## src/rtl/traffic_go_tick_gen_if.sv

```systemverilog
// traffic_go_tick_gen_if: run-control requests in, go/status out.
// Signals:
//   start_i, stop_i, hold_i  operator/emergency request levels (master -> slave)
//   go                       one-cycle time-unit pulse (slave -> master)
//   run_state                00 STOP, 01 RUN, 10 HOLD
//   hold_timeout             sticky watchdog-exit flag
//   tick_cnt                 count of go pulses issued
interface traffic_go_tick_gen_if;
    logic        start_i;
    logic        stop_i;
    logic        hold_i;
    logic        go;
    logic [1:0]  run_state;
    logic        hold_timeout;
    logic [15:0] tick_cnt;
    modport master(output start_i, stop_i, hold_i, input go, run_state, hold_timeout, tick_cnt);
    modport slave(input start_i, stop_i, hold_i, output go, run_state, hold_timeout, tick_cnt);
endinterface

```

## src/rtl/traffic_go_tick_gen.sv

```systemverilog
// traffic_go_tick_gen: go-pulse timebase gated by a STOP/RUN/HOLD run controller.
// Ports:
//   clk  clock, rising edge
//   Rst  asynchronous active-high reset
//   bus  slave side of traffic_go_tick_gen_if (start_i/stop_i/hold_i in;
//        go/run_state/hold_timeout/tick_cnt out, all registered)
// Optional build macro TICK_DEBOUNCE_EN: adds a 2-FF synchroniser plus a
// DB_CYC-cycle stability filter on each request input.
module traffic_go_tick_gen #(
    parameter int DIV      = 50,
    parameter int DIV_W    = 6,
    parameter int HOLD_MAX = 31,
    parameter int HOLD_W   = 5,
    parameter int DB_CYC   = 4
) (
    input  logic                     clk,
    input  logic                     Rst,
    traffic_go_tick_gen_if.slave     bus
);
    localparam logic [1:0] ST_STOP = 2'b00;
    localparam logic [1:0] ST_RUN  = 2'b01;
    localparam logic [1:0] ST_HOLD = 2'b10;
    logic              start_f;
    logic              stop_f;
    logic              hold_f;
    logic [1:0]        state;
    logic [DIV_W-1:0]  pre;
    logic [DIV_W-1:0]  hold_pre;
    logic [HOLD_W-1:0] hold_cnt;
    logic              hold_block;
    logic              hold_to;
    logic              go_q;
    logic [15:0]       tick_q;
`ifdef TICK_DEBOUNCE_EN
    localparam int DB_W = $clog2(DB_CYC + 1);
    logic [2:0] raw;
    logic [2:0] filt;
    assign raw = {bus.start_i, bus.stop_i, bus.hold_i};
    for (genvar i = 0; i < 3; i++) begin : g_db
        logic            s1;
        logic            s2;
        logic            f;
        logic [DB_W-1:0] cnt;
        // The filtered level flips only after the synchronised input has
        // disagreed with it for DB_CYC consecutive cycles.
        always_ff @(posedge clk or posedge Rst) begin
            if (Rst) begin
                s1  <= 1'b0;
                s2  <= 1'b0;
                f   <= 1'b0;
                cnt <= '0;
            end else begin
                s1 <= raw[i];
                s2 <= s1;
                if (s2 == f)
                    cnt <= '0;
                else if (cnt == DB_W'(DB_CYC - 1)) begin
                    cnt <= '0;
                    f   <= s2;
                end else
                    cnt <= cnt + 1'b1;
            end
        end
        assign filt[i] = f;
    end
    assign {start_f, stop_f, hold_f} = filt;
`else
    assign {start_f, stop_f, hold_f} = {bus.start_i, bus.stop_i, bus.hold_i};
`endif
    always_ff @(posedge clk or posedge Rst) begin
        if (Rst) begin
            state      <= ST_STOP;
            pre        <= '0;
            hold_pre   <= '0;
            hold_cnt   <= '0;
            hold_block <= 1'b0;
            hold_to    <= 1'b0;
            go_q       <= 1'b0;
            tick_q     <= '0;
        end else begin
            go_q <= 1'b0;
            if (!hold_f)
                hold_block <= 1'b0;
            if (stop_f) begin
                state   <= ST_STOP;
                pre     <= '0;
                hold_to <= 1'b0;
            end else if (state == ST_STOP) begin
                if (start_f) begin
                    state <= ST_RUN;
                    pre   <= '0;
                end
            end else if (state == ST_RUN) begin
                // Hold beats a pending wrap: prescaler is frozen, so the
                // missed go fires on the first RUN edge after resume.
                if (hold_f && !hold_block) begin
                    state    <= ST_HOLD;
                    hold_pre <= '0;
                    hold_cnt <= '0;
                end else if (pre == DIV_W'(DIV - 1)) begin
                    pre    <= '0;
                    go_q   <= 1'b1;
                    tick_q <= tick_q + 1'b1;
                end else
                    pre <= pre + 1'b1;
            end else if (state == ST_HOLD) begin
                if (!hold_f)
                    state <= ST_RUN;
                else if (hold_pre == DIV_W'(DIV - 1)) begin
                    hold_pre <= '0;
                    hold_cnt <= hold_cnt + 1'b1;
                    // Watchdog expiry: leave HOLD and ignore hold_i until it drops.
                    if (hold_cnt == HOLD_W'(HOLD_MAX - 1)) begin
                        state      <= ST_RUN;
                        hold_to    <= 1'b1;
                        hold_block <= 1'b1;
                    end
                end else
                    hold_pre <= hold_pre + 1'b1;
            end else
                state <= ST_STOP;
        end
    end
    assign bus.go           = go_q;
    assign bus.run_state    = state;
    assign bus.hold_timeout = hold_to;
    assign bus.tick_cnt     = tick_q;
endmodule

```

## src/flat_wrapper.sv

```systemverilog
// flat-port wrapper written by rule: the top's interface ports become plain ports
module traffic_go_tick_gen_flat 
#(
    parameter int DIV      = 50,
    parameter int DIV_W    = 6,
    parameter int HOLD_MAX = 31,
    parameter int HOLD_W   = 5,
    parameter int DB_CYC   = 4
)
  (clk, Rst, bus_start_i, bus_stop_i, bus_hold_i, bus_go, bus_run_state, bus_hold_timeout, bus_tick_cnt);
  traffic_go_tick_gen_if bus_i ();
  input  logic clk;
  input  logic Rst;
  input wire logic [$bits(bus_i.start_i)-1:0] bus_start_i;
  input wire logic [$bits(bus_i.stop_i)-1:0] bus_stop_i;
  input wire logic [$bits(bus_i.hold_i)-1:0] bus_hold_i;
  output wire logic [$bits(bus_i.go)-1:0] bus_go;
  output wire logic [$bits(bus_i.run_state)-1:0] bus_run_state;
  output wire logic [$bits(bus_i.hold_timeout)-1:0] bus_hold_timeout;
  output wire logic [$bits(bus_i.tick_cnt)-1:0] bus_tick_cnt;
  assign bus_i.start_i = bus_start_i;
  assign bus_i.stop_i = bus_stop_i;
  assign bus_i.hold_i = bus_hold_i;
  assign bus_go = bus_i.go;
  assign bus_run_state = bus_i.run_state;
  assign bus_hold_timeout = bus_i.hold_timeout;
  assign bus_tick_cnt = bus_i.tick_cnt;
  traffic_go_tick_gen #(.DIV(DIV), .DIV_W(DIV_W), .HOLD_MAX(HOLD_MAX), .HOLD_W(HOLD_W), .DB_CYC(DB_CYC)) u_core (.clk(clk), .Rst(Rst), .bus(bus_i));
endmodule
```

## config.mk

```make
export PLATFORM = ihp-sg13g2
export DESIGN_NAME = traffic_go_tick_gen_flat
export DESIGN_NICKNAME = d
export VERILOG_FILES = /design/src/rtl/traffic_go_tick_gen_if.sv /design/src/rtl/traffic_go_tick_gen.sv /design/src/flat_wrapper.sv
export SDC_FILE = /design/constraint.sdc
export NUM_CORES = 1
export LEC_CHECK = 0
export ABC_AREA = 1
export ABC_CLOCK_PERIOD_IN_PS = 1550
export BUFFER_PORTS_ARGS = -buffer_cell sg13g2_buf_2
export CAP_MARGIN = 15
export CORE_MARGIN = 17
export CORE_UTILIZATION = 40
export CTS_CLUSTER_DIAMETER = 100
export DETAILED_ROUTE_END_ITERATION = 10
export PLACE_DENSITY_LB_ADDON = 0.2
export SYNTH_ARGS = -nofsm -noshare
export SYNTH_HDL_FRONTEND = slang
export SYNTH_SLANG_ARGS = --single-unit
```

## constraint.sdc

```tcl
create_clock -name clk -period 1.55 [get_ports clk]
set_clock_uncertainty 0.05 [all_clocks]
set_input_delay 0.155 -clock clk [delete_from_list [all_inputs] [get_ports clk]]
set_output_delay 0.155 -clock clk [all_outputs]
set_load 0.005 [all_outputs]
```

==> flow_summary.yaml, run 1 <==
grt:
  grt-ovfl-total: 0
  first_global_vias: 1375
  grt_start_max_net_pins: 9
  wire_length_of_the_first_global_routing_pass_um: 7960
  grt_use_total_pct: 4.71
  grt_antenna_before_repair: 0
synthesis:
  netlist_instances: 200
  synthDistinctLibCells: 20
  syn-mean-instance-area_sq_um: 16.1
  syn-cell-area_sq_um: 3230
  synth_seq_cells: 38
  synth_top_flop_cell: "dfrbpq_1"
  synth_sequential_area_ratio_pct: 57.6
  ys_warn_count: 1
  postSynthNetCount: 205
critical_path:
  crit_slowest_cell: "dfrbpq_1"
  cpPeakStageDelay_ns: 0.21
  worstSetupStartpointType: "register"
  worst_setup_path_end_kind: "register"
  criticalPathCategory: "reg2reg"
  path_max_fanout: 4
  crit_chain: "nand2_1, nor2_1, nand2_1, nor2b_1, nand3_1, nor3_2, nand4_1, nor3_1, nor2_1"
  worstPathRequired_ns: 1.60
  cp_data_arrival_time_ns: 1.46
  cp_top_family: "simple AND/OR/NAND/NOR gates"
  cp_num_buf_inv: 0
pwr:
  ir_worst_vdd_mv: 7.33
  power_density_nw_per_um2: 567
  leakage_power_nw: 268
placement:
  dp.cells: 237
  preCtsSetupSlack_ns: 0.0544
  placed_area_sq_um: 3540
  place_congestion: 0.476
  place.detailed.hpwl_um: 3870
  placement.io_buffers: 24
cells_and_area:
  layout.cells.non_filler: 248
  layout_common_cells: "38 x dfrbpq_1, 35 x inv_1, 25 x nor2_1, 25 x buf_2, 24 x nand2_1"
  post_route_cell_area_sq_um: 3700
  nNetsFinal: 253
  layout-drive-gt1-share_pct: 17.7
  layout_commonest_cell: "dfrbpq_1"
  insertedDiodeCount: 0
  layout-area-overhead-vs-synth_pct: 14.4
  filler_cell_count: 466
sta:
  slew_at_the_pin_with_the_worst_max_slew_slack_ns: 0.254
  drv_fanout: 0
  final_period_demand_of_the_worst_path_ns: 1.41
  slew-limit-headroom_pct: 89.9
  setup_viol: 0
  timing.fmax_ghz: 0.710
  layout_setup_ws_ns: 0.141
  hold_slack_ns: 0.0645
  timing.final.crit_share_pct: 90.9
  timing_hold_violations_final: 0
  timing_max_transition_violations_final: 0
clocking:
  clk_pin_slew_ns: 0.04
  clock_insertion_delay_at_the_later_pin_of_the_skew_report_ns: 0.22
  holdBufCountCts: 0
  cts-root-buf: "buf_4"
  cts-buffers-inserted: 9
  cts_num_sinks: 38
  postCtsSetupBuffers: 0
  clk_path_buf_depth: 2
  tritoncts: "built"
  cts_max_level: 3
route:
  drc: 0
  detail-route-antenna-nets: 0
  routed_via_density: 5.41
  detailedRoute.firstIterationViolations: 49
  wl_per_cell_um: 19.4
  routed_wl_um: 4820
  vias: 1341
  detailedRoute.firstPassIterationCount: 4
die:
  io_pins: 25
  coreArea_sq_um: 7760
  die-width_um: 124
  dieArea_sq_um: 15300
  floorplan.die.height_um: 124
  row_count: 23
  n_tap_cell: 0
  effective_utilization_at_floorplan_pct: 41.6
outcome:
  status: "completed"
run:
  drv.max_cap_violation_count: 0
hold_path:
  min_path_type: "in2reg"
[worst register-to-register path, stage by stage, from the launching register on]
cell and delay (ns):
dfrbpq_1 0.21, nand2_1 0.06, nor2_1 0.08, nand2_1 0.07, nor2b_1 0.11, nand3_1 0.16, nor3_2 0.15, nand4_1 0.20
nor3_1 0.13, nor2_1 0.06
[cell usage after synthesis (2+ instances only)]
library cell | count | area (sq um)
a21oi_1 | 9 | 81.6
dfrbpq_1 | 38 | 1860
inv_1 | 33 | 180
nand2_1 | 25 | 181
nand2b_1 | 5 | 45.4
nand3_1 | 9 | 81.6
nand4_1 | 2 | 21.8
nor2_1 | 25 | 181
nor2_2 | 2 | 21.8
nor2b_1 | 7 | 63.5
nor3_1 | 15 | 136
nor3_2 | 3 | 49.0
nor4_1 | 2 | 21.8
o21ai_1 | 8 | 72.6
xnor2_1 | 10 | 145
xor2_1 | 3 | 43.5
[metrics by stage]
stage               util [%]  TNS, ns  power [mW]
global placement        45.7        0        1.68
detailed placement      45.7        0        1.68
finish                  47.6        0        2.10
global route            47.6  -0.0108        2.18
CTS                     47.5        0        2.11
floorplan                  -        0        1.62
[path summary, 6_finish.rpt]
check | from | end | slack, ns | depth (start not counted)
setup reg to reg | u_core.bus.tick_cnt[2] | u_core.bus.tick_cnt[15] | 0.14 | 9
min in group asynchronous | Rst | u_core.hold_cnt[3] | 0.19 | 2
hold reg to reg | u_core.bus.tick_cnt[3] | u_core.bus.tick_cnt[3] | 0.24 | 1
max in group asynchronous | Rst | u_core.bus.tick_cnt[2] | 0.87 | 4
hold / removal | bus_stop_i | u_core.bus.hold_timeout | 0.06 | 2
setup / recovery | u_core.bus.tick_cnt[2] | u_core.bus.tick_cnt[15] | 0.14 | 9
[final cells by class]
cell class	count	area, sq um	share of cell area [%]
sequential	38	1860	50.4
multi-input combinational	127	1180	32.0
timing repair buffer	37	314	8.49
inverter	35	198	5.35
clock buffer	9	131	3.53
clock inverter	2	10.9	0.295
[repair_timing]
item / in CTS / in global routing
setup endpoints to repair: 0 / 2
endpoints found under the hold margin: 0 / 0
resized for setup: 0 / 2
[power breakdown]
group | internal [mW] | switching, mW
registers | 1.45 | 0.0436
clock network | 0.216 | 0.216
logic | 0.0632 | 0.108
[metal layers]
metal / share of wire [%] / vias up / global-route usage (%) / wire length, um
Metal3: 44 / 10 / 7.75 / 2140
Metal2: 55 / 568 / 11.6 / 2640
Metal1: - / 763 / - / -
Metal5: 0 / - / 0 / 0
Metal4: 0.87 / 0 / 0 / 42
[cell families (layout without fill, tap and decap cells)]
| kind of cell | Yosys count | in the layout | share of synthesized area (%) |
|---|---|---|---|
| XOR/XNOR | 13 | 13 | 5.84 |
| buffers and inverters | 35 | 83 | 6.12 |
| AND/OR/NAND/NOR | 97 | 97 | 25.6 |
| flip-flops | 38 | 38 | 57.6 |
| AO/OA/AOI/OAI | 17 | 17 | 4.78 |
[state kept, by name (all words and copies together), names as in the netlist]
| signal | cells |
|---|---|
| u_core.bus.go | 1 |
| u_core.bus.hold_timeout | 1 |
| u_core.bus.run_state | 2 |
| u_core.bus.tick_cnt | 16 |
| u_core.hold_block | 1 |
| u_core.hold_cnt | 5 |
| u_core.hold_pre | 6 |
| u_core.pre | 6 |
Note: power is estimated with default switching activity, not from simulation.
==> run 2: changes to the inputs <==
CELL_PAD_IN_SITES_DETAIL_PLACEMENT = 0   (was not set)
CELL_PAD_IN_SITES_GLOBAL_PLACEMENT = 2   (was not set)
CORE_MARGIN = not set   (was 17)
CORE_UTILIZATION = 37   (was 40)
==> run 2 against run 1 <==
  * Global-route usage is 0.33 points higher
  * Largest cell class unchanged
  * Critical path depth is 1 higher
  * Register-to-register slack better by 0.04 ns
  * Die area is 7.5% higher
  * Clock power is 4% higher
  * Combinational power hardly changed
  * Highest routed layer unchanged
  * Power is 0.73% higher
  * Sequential power hardly changed
  * Design area is 0.54% higher
  * Sequential cell count stayed put
  * Core utilization is 3.6 points lower
  * Non-clock buffer count is 2 higher
==> flow_summary.yaml, run 2 (synthesis gave the netlist of run 1 again) <==
outcome:
  status: "completed"
critical_path:
  worstReg2RegStart: "u_core.bus.tick_cnt[1]"
  cp_data_arrival_time_ns: 1.42
  path_max_fanout: 5
  crit_chain: "nand2_1, nor2_1, nand2_1, nor2b_2, nand3_1, nor3_2, nand3_1, nor3_2, nor2b_1, nor2_1"
  worstPathRequired_ns: 1.60
  cp_top_family: "simple AND/OR/NAND/NOR gates"
  cpPeakStageDelay_ns: 0.24
  worstSetupStartpointType: "register"
  worstSetupStartpoint: "u_core.bus.tick_cnt[1]"
  worst_setup_path_end_kind: "register"
  criticalPathCategory: "reg2reg"
  crit_slowest_cell: "dfrbpq_1"
  cp_num_buf_inv: 0
sta:
  unrepaired_setup_endpoints_after_global_routing: "true"
  layout_setup_ws_ns: 0.178
  timing_hold_violations_final: 0
  slew-limit-headroom_pct: 89.4
  setup_viol: 0
  timing.final.crit_share_pct: 88.5
  hold_slack_ns: 0.0653
  final_period_demand_of_the_worst_path_ns: 1.37
  timing_max_transition_violations_final: 0
  timing.fmax_ghz: 0.729
  drv_fanout: 0
  slew_at_the_pin_with_the_worst_max_slew_slack_ns: 0.266
clocking:
  tritoncts: "built"
  clk_path_buf_depth: 2
  cts-buffers-inserted: 9
  cts_max_level: 3
  cts_num_sinks: 38
  holdBufCountCts: 0
  clock_insertion_delay_at_the_later_pin_of_the_skew_report_ns: 0.23
  clk_pin_slew_ns: 0.04
  cts-root-buf: "buf_4"
placement:
  placed_area_sq_um: 3550
  preCtsSetupSlack_ns: 0.125
  dp.cells: 237
  place_congestion: 0.474
  place.detailed.hpwl_um: 4120
  placement.io_buffers: 24
cells_and_area:
  layout.cells.non_filler: 250
  insertedDiodeCount: 0
  layout_commonest_cell: "dfrbpq_1"
  post_route_cell_area_sq_um: 3720
  filler_cell_count: 533
  flip_flop_count_of_the_largest_register_after_layout: 16
  nNetsFinal: 255
  layout_common_cells: "38 x dfrbpq_1, 35 x inv_1, 26 x buf_2"
  layout-area-overhead-vs-synth_pct: 15.1
  layout-drive-gt1-share_pct: 18.4
pwr:
  ir_worst_vdd_mv: 2.35
  leakage_power_nw: 308
  power_density_nw_per_um2: 568
  totalPowerFinal_mw: 2.11
die:
  row_count: 24
  io_pins: 25
  dieArea_sq_um: 16500
  n_tap_cell: 0
  effective_utilization_at_floorplan_pct: 38.2
  die-width_um: 128
  floorplan.die.height_um: 128
  coreArea_sq_um: 8450
route:
  routed_wl_um: 5420
  drc: 0
  detailedRoute.firstIterationViolations: 35
  detail-route-antenna-nets: 0
  detailedRoute.firstPassIterationCount: 4
  routed_via_density: 5.48
  vias: 1371
  wl_per_cell_um: 21.7
hold_path:
  min_path_type: "in2reg"
  hold_path.startpoint: "bus_stop_i"
grt:
  grt_start_max_net_pins: 9
  grt_antenna_before_repair: 0
  wire_length_of_the_first_global_routing_pass_um: 8880
  grt_use_total_pct: 5.04
  first_global_vias: 1485
  grt-ovfl-total: 0
run:
  drv.max_cap_violation_count: 0
## run 2: final timing paths
| path | to | slack (ns) | depth (start not counted) |
|---|---|---|---|
| max | u_core.bus.tick_cnt[15] | 0.18 | 10 |
| min | u_core.bus.hold_timeout | 0.07 | 2 |
| max reg2reg | u_core.bus.tick_cnt[15] | 0.18 | 10 |
| min reg2reg | u_core.bus.tick_cnt[8] | 0.25 | 1 |
| max in group asynchronous | u_core.pre[4] | 0.80 | 4 |
| min in group asynchronous | u_core.hold_cnt[0] | 0.25 | 2 |
## run 2: per-stage QoR
step,utilization (%),TNS [ns]
finish,44.0,0
global route,44.0,-0.0235
CTS,43.6,0
detailed placement,42.0,0
global placement,42.0,0
floorplan,-,0
## run 2: layout make-up
class | instances | area (sq um) | area share (%)
clock buffer | 9 | 131 | 3.52
inverter | 35 | 198 | 5.32
clock inverter | 2 | 10.9 | 0.293
multi-input combinational | 127 | 1180 | 31.9
timing repair buffer | 39 | 330 | 8.89
sequential | 38 | 1860 | 50.1
## run 2: routing by layer
metal	track usage (%)	vias to the layer above	part of all wire, %	routed length (um)
Metal1	-	763	-	-
Metal2	13.3	600	58	3170
Metal3	7.44	8	40	2190
Metal4	0.0866	0	1.2	67
Metal5	0	-	0	0
## run 2: timing repair
action / CTS / global route
gates resized for setup: 0 / 3
setup endpoints to repair: 0 / 5
setup buffers: 0 / 2
endpoints found under the hold margin: 0 / 0
## run 2: report_power, final
part           internal [mW]  switching [mW]
logic                 0.0632           0.108
clock network          0.217           0.232
registers               1.45          0.0437
## run 2: worst reg2reg max path, stage delays in order (launching register included)
cell	delay (ns)
dfrbpq_1	0.24
nand2_1	0.08
nor2_1	0.09
nand2_1	0.09
nor2b_2	0.08
nand3_1	0.13
nor3_2	0.12
nand3_1	0.16
nor3_2	0.10
nor2b_1	0.05
nor2_1	0.07
==> run 3: changes to the inputs <==
ABC_AREA = not set   (was 1)
CORE_UTILIZATION = 39   (was 37)
SLEW_MARGIN = 0   (was not set)
==> run 3 against run 2 <==
  * Count of clock-buffer cells in the layout did not move
  * Critical path type unchanged
  * Worst hold slack better by 0.012 ns
  * Combinational power decreased by 26%
  * Largest cell class unchanged
  * Clock power shrank 2%
  * Core utilization increased by 1.7 points
  * Die area increased by 0.15%
  * Setup slack got worse by 0.026 ns
  * Synthesized area grew 5.6%
  * Design area is 3.9% higher
  * Cell count is 4.0% lower
  * Sequential cell count is the same
==> flow_summary.yaml, run 3 <==
synthesis:
  synth.cells.most_frequent: "38 x dfrbpq_1, 18 x o21ai_1, 17 x nand3_1"
  synth_most_common_cell: "dfrbpq_1"
  synth_seq_cells: 38
  syn-mean-instance-area_sq_um: 17.7
  ys_warn_count: 1
  synthDistinctLibCells: 28
  synth_sequential_area_ratio_pct: 54.6
  post-synth-top-area-fraction_pct: 54.6
  yosysTopAreaCell: "dfrbpq_1"
  postSynthNetCount: 198
  netlist_instances: 193
  synth_top_flop_cell: "dfrbpq_1"
  ys_top_cells_by_area: "dfrbpq_1 55%, xnor2_1 6.4%, o21ai_1 4.8%, nand3_1 4.5%, nand2_1 3.4%"
  syn-cell-area_sq_um: 3410
route:
  routed_via_density: 6.16
  detailedRoute.firstIterationViolations: 98
  vias: 1479
  routed_wl_um: 5840
  detailedRoute.firstPassIterationCount: 4
  detail-route-antenna-nets: 0
  wl_per_cell_um: 24.3
  drc: 0
sta:
  unrepaired_setup_endpoints_after_global_routing: "false"
  timing.fmax_ghz: 0.715
  slew_at_the_pin_with_the_worst_max_slew_slack_ns: 0.310
  drv_fanout: 0
  timing_max_transition_violations_final: 0
  timing_hold_violations_final: 0
  slew-limit-headroom_pct: 87.6
  final_period_demand_of_the_worst_path_ns: 1.40
  timing.final.crit_share_pct: 90.2
  sum_of_negative_setup_slack_ns: 0
  setup_viol: 0
critical_path:
  cp_num_buf_inv: 0
  crit_chain: "nor2b_2, nand4_1, nor4_2, nand4_1, xnor2_1"
  path_max_fanout: 5
  cp_data_arrival_time_ns: 1.46
  worstPathRequired_ns: 1.61
  worst_setup_path_end_kind: "register"
  crit_slowest_cell: "nor4_2"
  worstSetupStartpointType: "register"
  cp_top_family: "simple AND/OR/NAND/NOR gates"
  criticalPathCategory: "reg2reg"
  cell_type_with_the_highest_occurrence_count_on_the_critical_path: "nand4_1"
  cpPeakStageDelay_ns: 0.31
outcome:
  status: "completed"
grt:
  global_route.usage.metal3_pct: 7.29
  grt_util_metal2_pct: 14.3
  top_usage_layer: "Metal2"
  grt-ovfl-total: 0
  grt_use_total_pct: 5.19
  groute.layer.metal4.usage_pct: 0
  grt_start_max_net_pins: 9
  grt_antenna_before_repair: 0
  first_global_vias: 1507
  wire_length_of_the_first_global_routing_pass_um: 9460
placement:
  placement.io_buffers: 24
  place.detailed.hpwl_um: 4360
  place_congestion: 0.448
  dp.cells: 225
cells_and_area:
  layout_common_cells: "38 x dfrbpq_1, 26 x buf_2, 18 x o21ai_1"
  postLayoutCoreUtil_pct: 45.7
  filler_cell_count: 526
  layout-drive-gt1-share_pct: 16.7
  layout_commonest_cell: "dfrbpq_1"
  nNetsFinal: 245
  layout-area-overhead-vs-synth_pct: 13.1
  flip_flop_count_of_the_largest_register_after_layout: 16
  layout.cells.non_filler: 240
  insertedDiodeCount: 0
die:
  effective_utilization_at_floorplan_pct: 40.4
  n_tap_cell: 0
  io_pins: 25
  coreArea_sq_um: 8450
  dieArea_sq_um: 16500
  die-width_um: 129
  floorplan.die.height_um: 129
  row_count: 24
clocking:
  clk_path_buf_depth: 2
  cts_max_level: 3
  cts-buffers-inserted: 9
  clk_pin_slew_ns: 0.04
  cts_num_sinks: 38
  tritoncts: "built"
  cts-root-buf: "buf_4"
  clock_insertion_delay_at_the_later_pin_of_the_skew_report_ns: 0.22
hold_path:
  min_path_type: "in2reg"
pwr:
  power_density_nw_per_um2: 514
  totalPowerFinal_mw: 1.98
  leakage_power_nw: 298
  ir_worst_vdd_mv: 3.39
run:
  drv.max_cap_violation_count: 0
[run 3: changes by cell type after synthesis, sizes merged, moves of 5 or more]
cell   before  now
nand2      26   16
nor2       27   11
nor3       18    5
inv        35   10
o21ai       8   18
nand4       2    8
nand3       9   17
xnor2      10   15
and2        0    8
[run 3: kinds of logic (layout without fill, tap and decap cells)]
group | count (synthesis) | in the layout | share of synthesized area [%]
XOR/XNOR | 22 | 22 | 9.36
flip-flops | 38 | 38 | 54.6
buffers and inverters | 13 | 60 | 2.29
AO/OA/AOI/OAI | 32 | 32 | 9.36
AND/OR/NAND/NOR | 88 | 88 | 24.4
[run 3: worst reg2reg max path, stage delays in order, from the launching register on]
cell and delay [ns]:
dfrbpq_1 0.23, nor2b_2 0.15, nand4_1 0.24, nor4_2 0.31
nand4_1 0.19, xnor2_1 0.12
[run 3: per-stage QoR]
stage               hold slack (ns)  worst slack, ns  instance area [sq um]
floorplan                     0.204            0.302                   3410
global placement              0.222            0.181                   3690
detailed placement            0.226            0.147                   3690
CTS                          0.0668            0.130                   3830
global route                 0.0575           0.0196                   3860
finish                       0.0771            0.152                   3860
[run 3: report_power, final]
part	switching, mW	total (mW)	internal (mW)
registers	0.0271	1.41	1.39
clock network	0.224	0.441	0.217
logic	0.0721	0.127	0.0553
total	0.323	1.98	1.66
[run 3: final timing paths]
check                                  startpoint                endpoint  slack, ns  cells past startpoint
max in group asynchronous                     Rst           u_core.pre[2]       0.85                      4
setup reg to reg                    u_core.pre[0]  u_core.bus.tick_cnt[5]       0.15                      5
min in group asynchronous                     Rst      u_core.hold_cnt[1]       0.13                      2
hold reg to reg            u_core.bus.tick_cnt[7]  u_core.bus.tick_cnt[7]       0.24                      1
setup / recovery                    u_core.pre[0]  u_core.bus.tick_cnt[5]       0.15                      5
hold / removal                         bus_hold_i       u_core.hold_block       0.08                      3
[run 3: final cells by class]
cell class,instances,area (sq um),area share (%)
Clock inverter,2,10.9,0.282
Sequential cell,38,1860,48.2
Clock buffer,9,131,3.39
Inverter,10,54.4,1.41
Timing Repair Buffer,39,330,8.56
Multi-Input combinational cell,142,1470,38.1
[run 3: repair_timing]
item                                    4_1_cts  5_1_grt
setup buffers                                 0        4
endpoints found under the setup margin        0        2
gates resized for setup                       0        0
hold buffers                                  0        0
[run 3: routing by layer]
| metal | vias up | routed length [um] | share of wire, % |
|---|---|---|---|
| Metal2 | 666 | 3480 | 60 |
| Metal1 | 797 | - | - |
| Metal5 | - | 0 | 0 |
| Metal3 | 16 | 2280 | 39 |
| Metal4 | 0 | 72 | 1.2 |
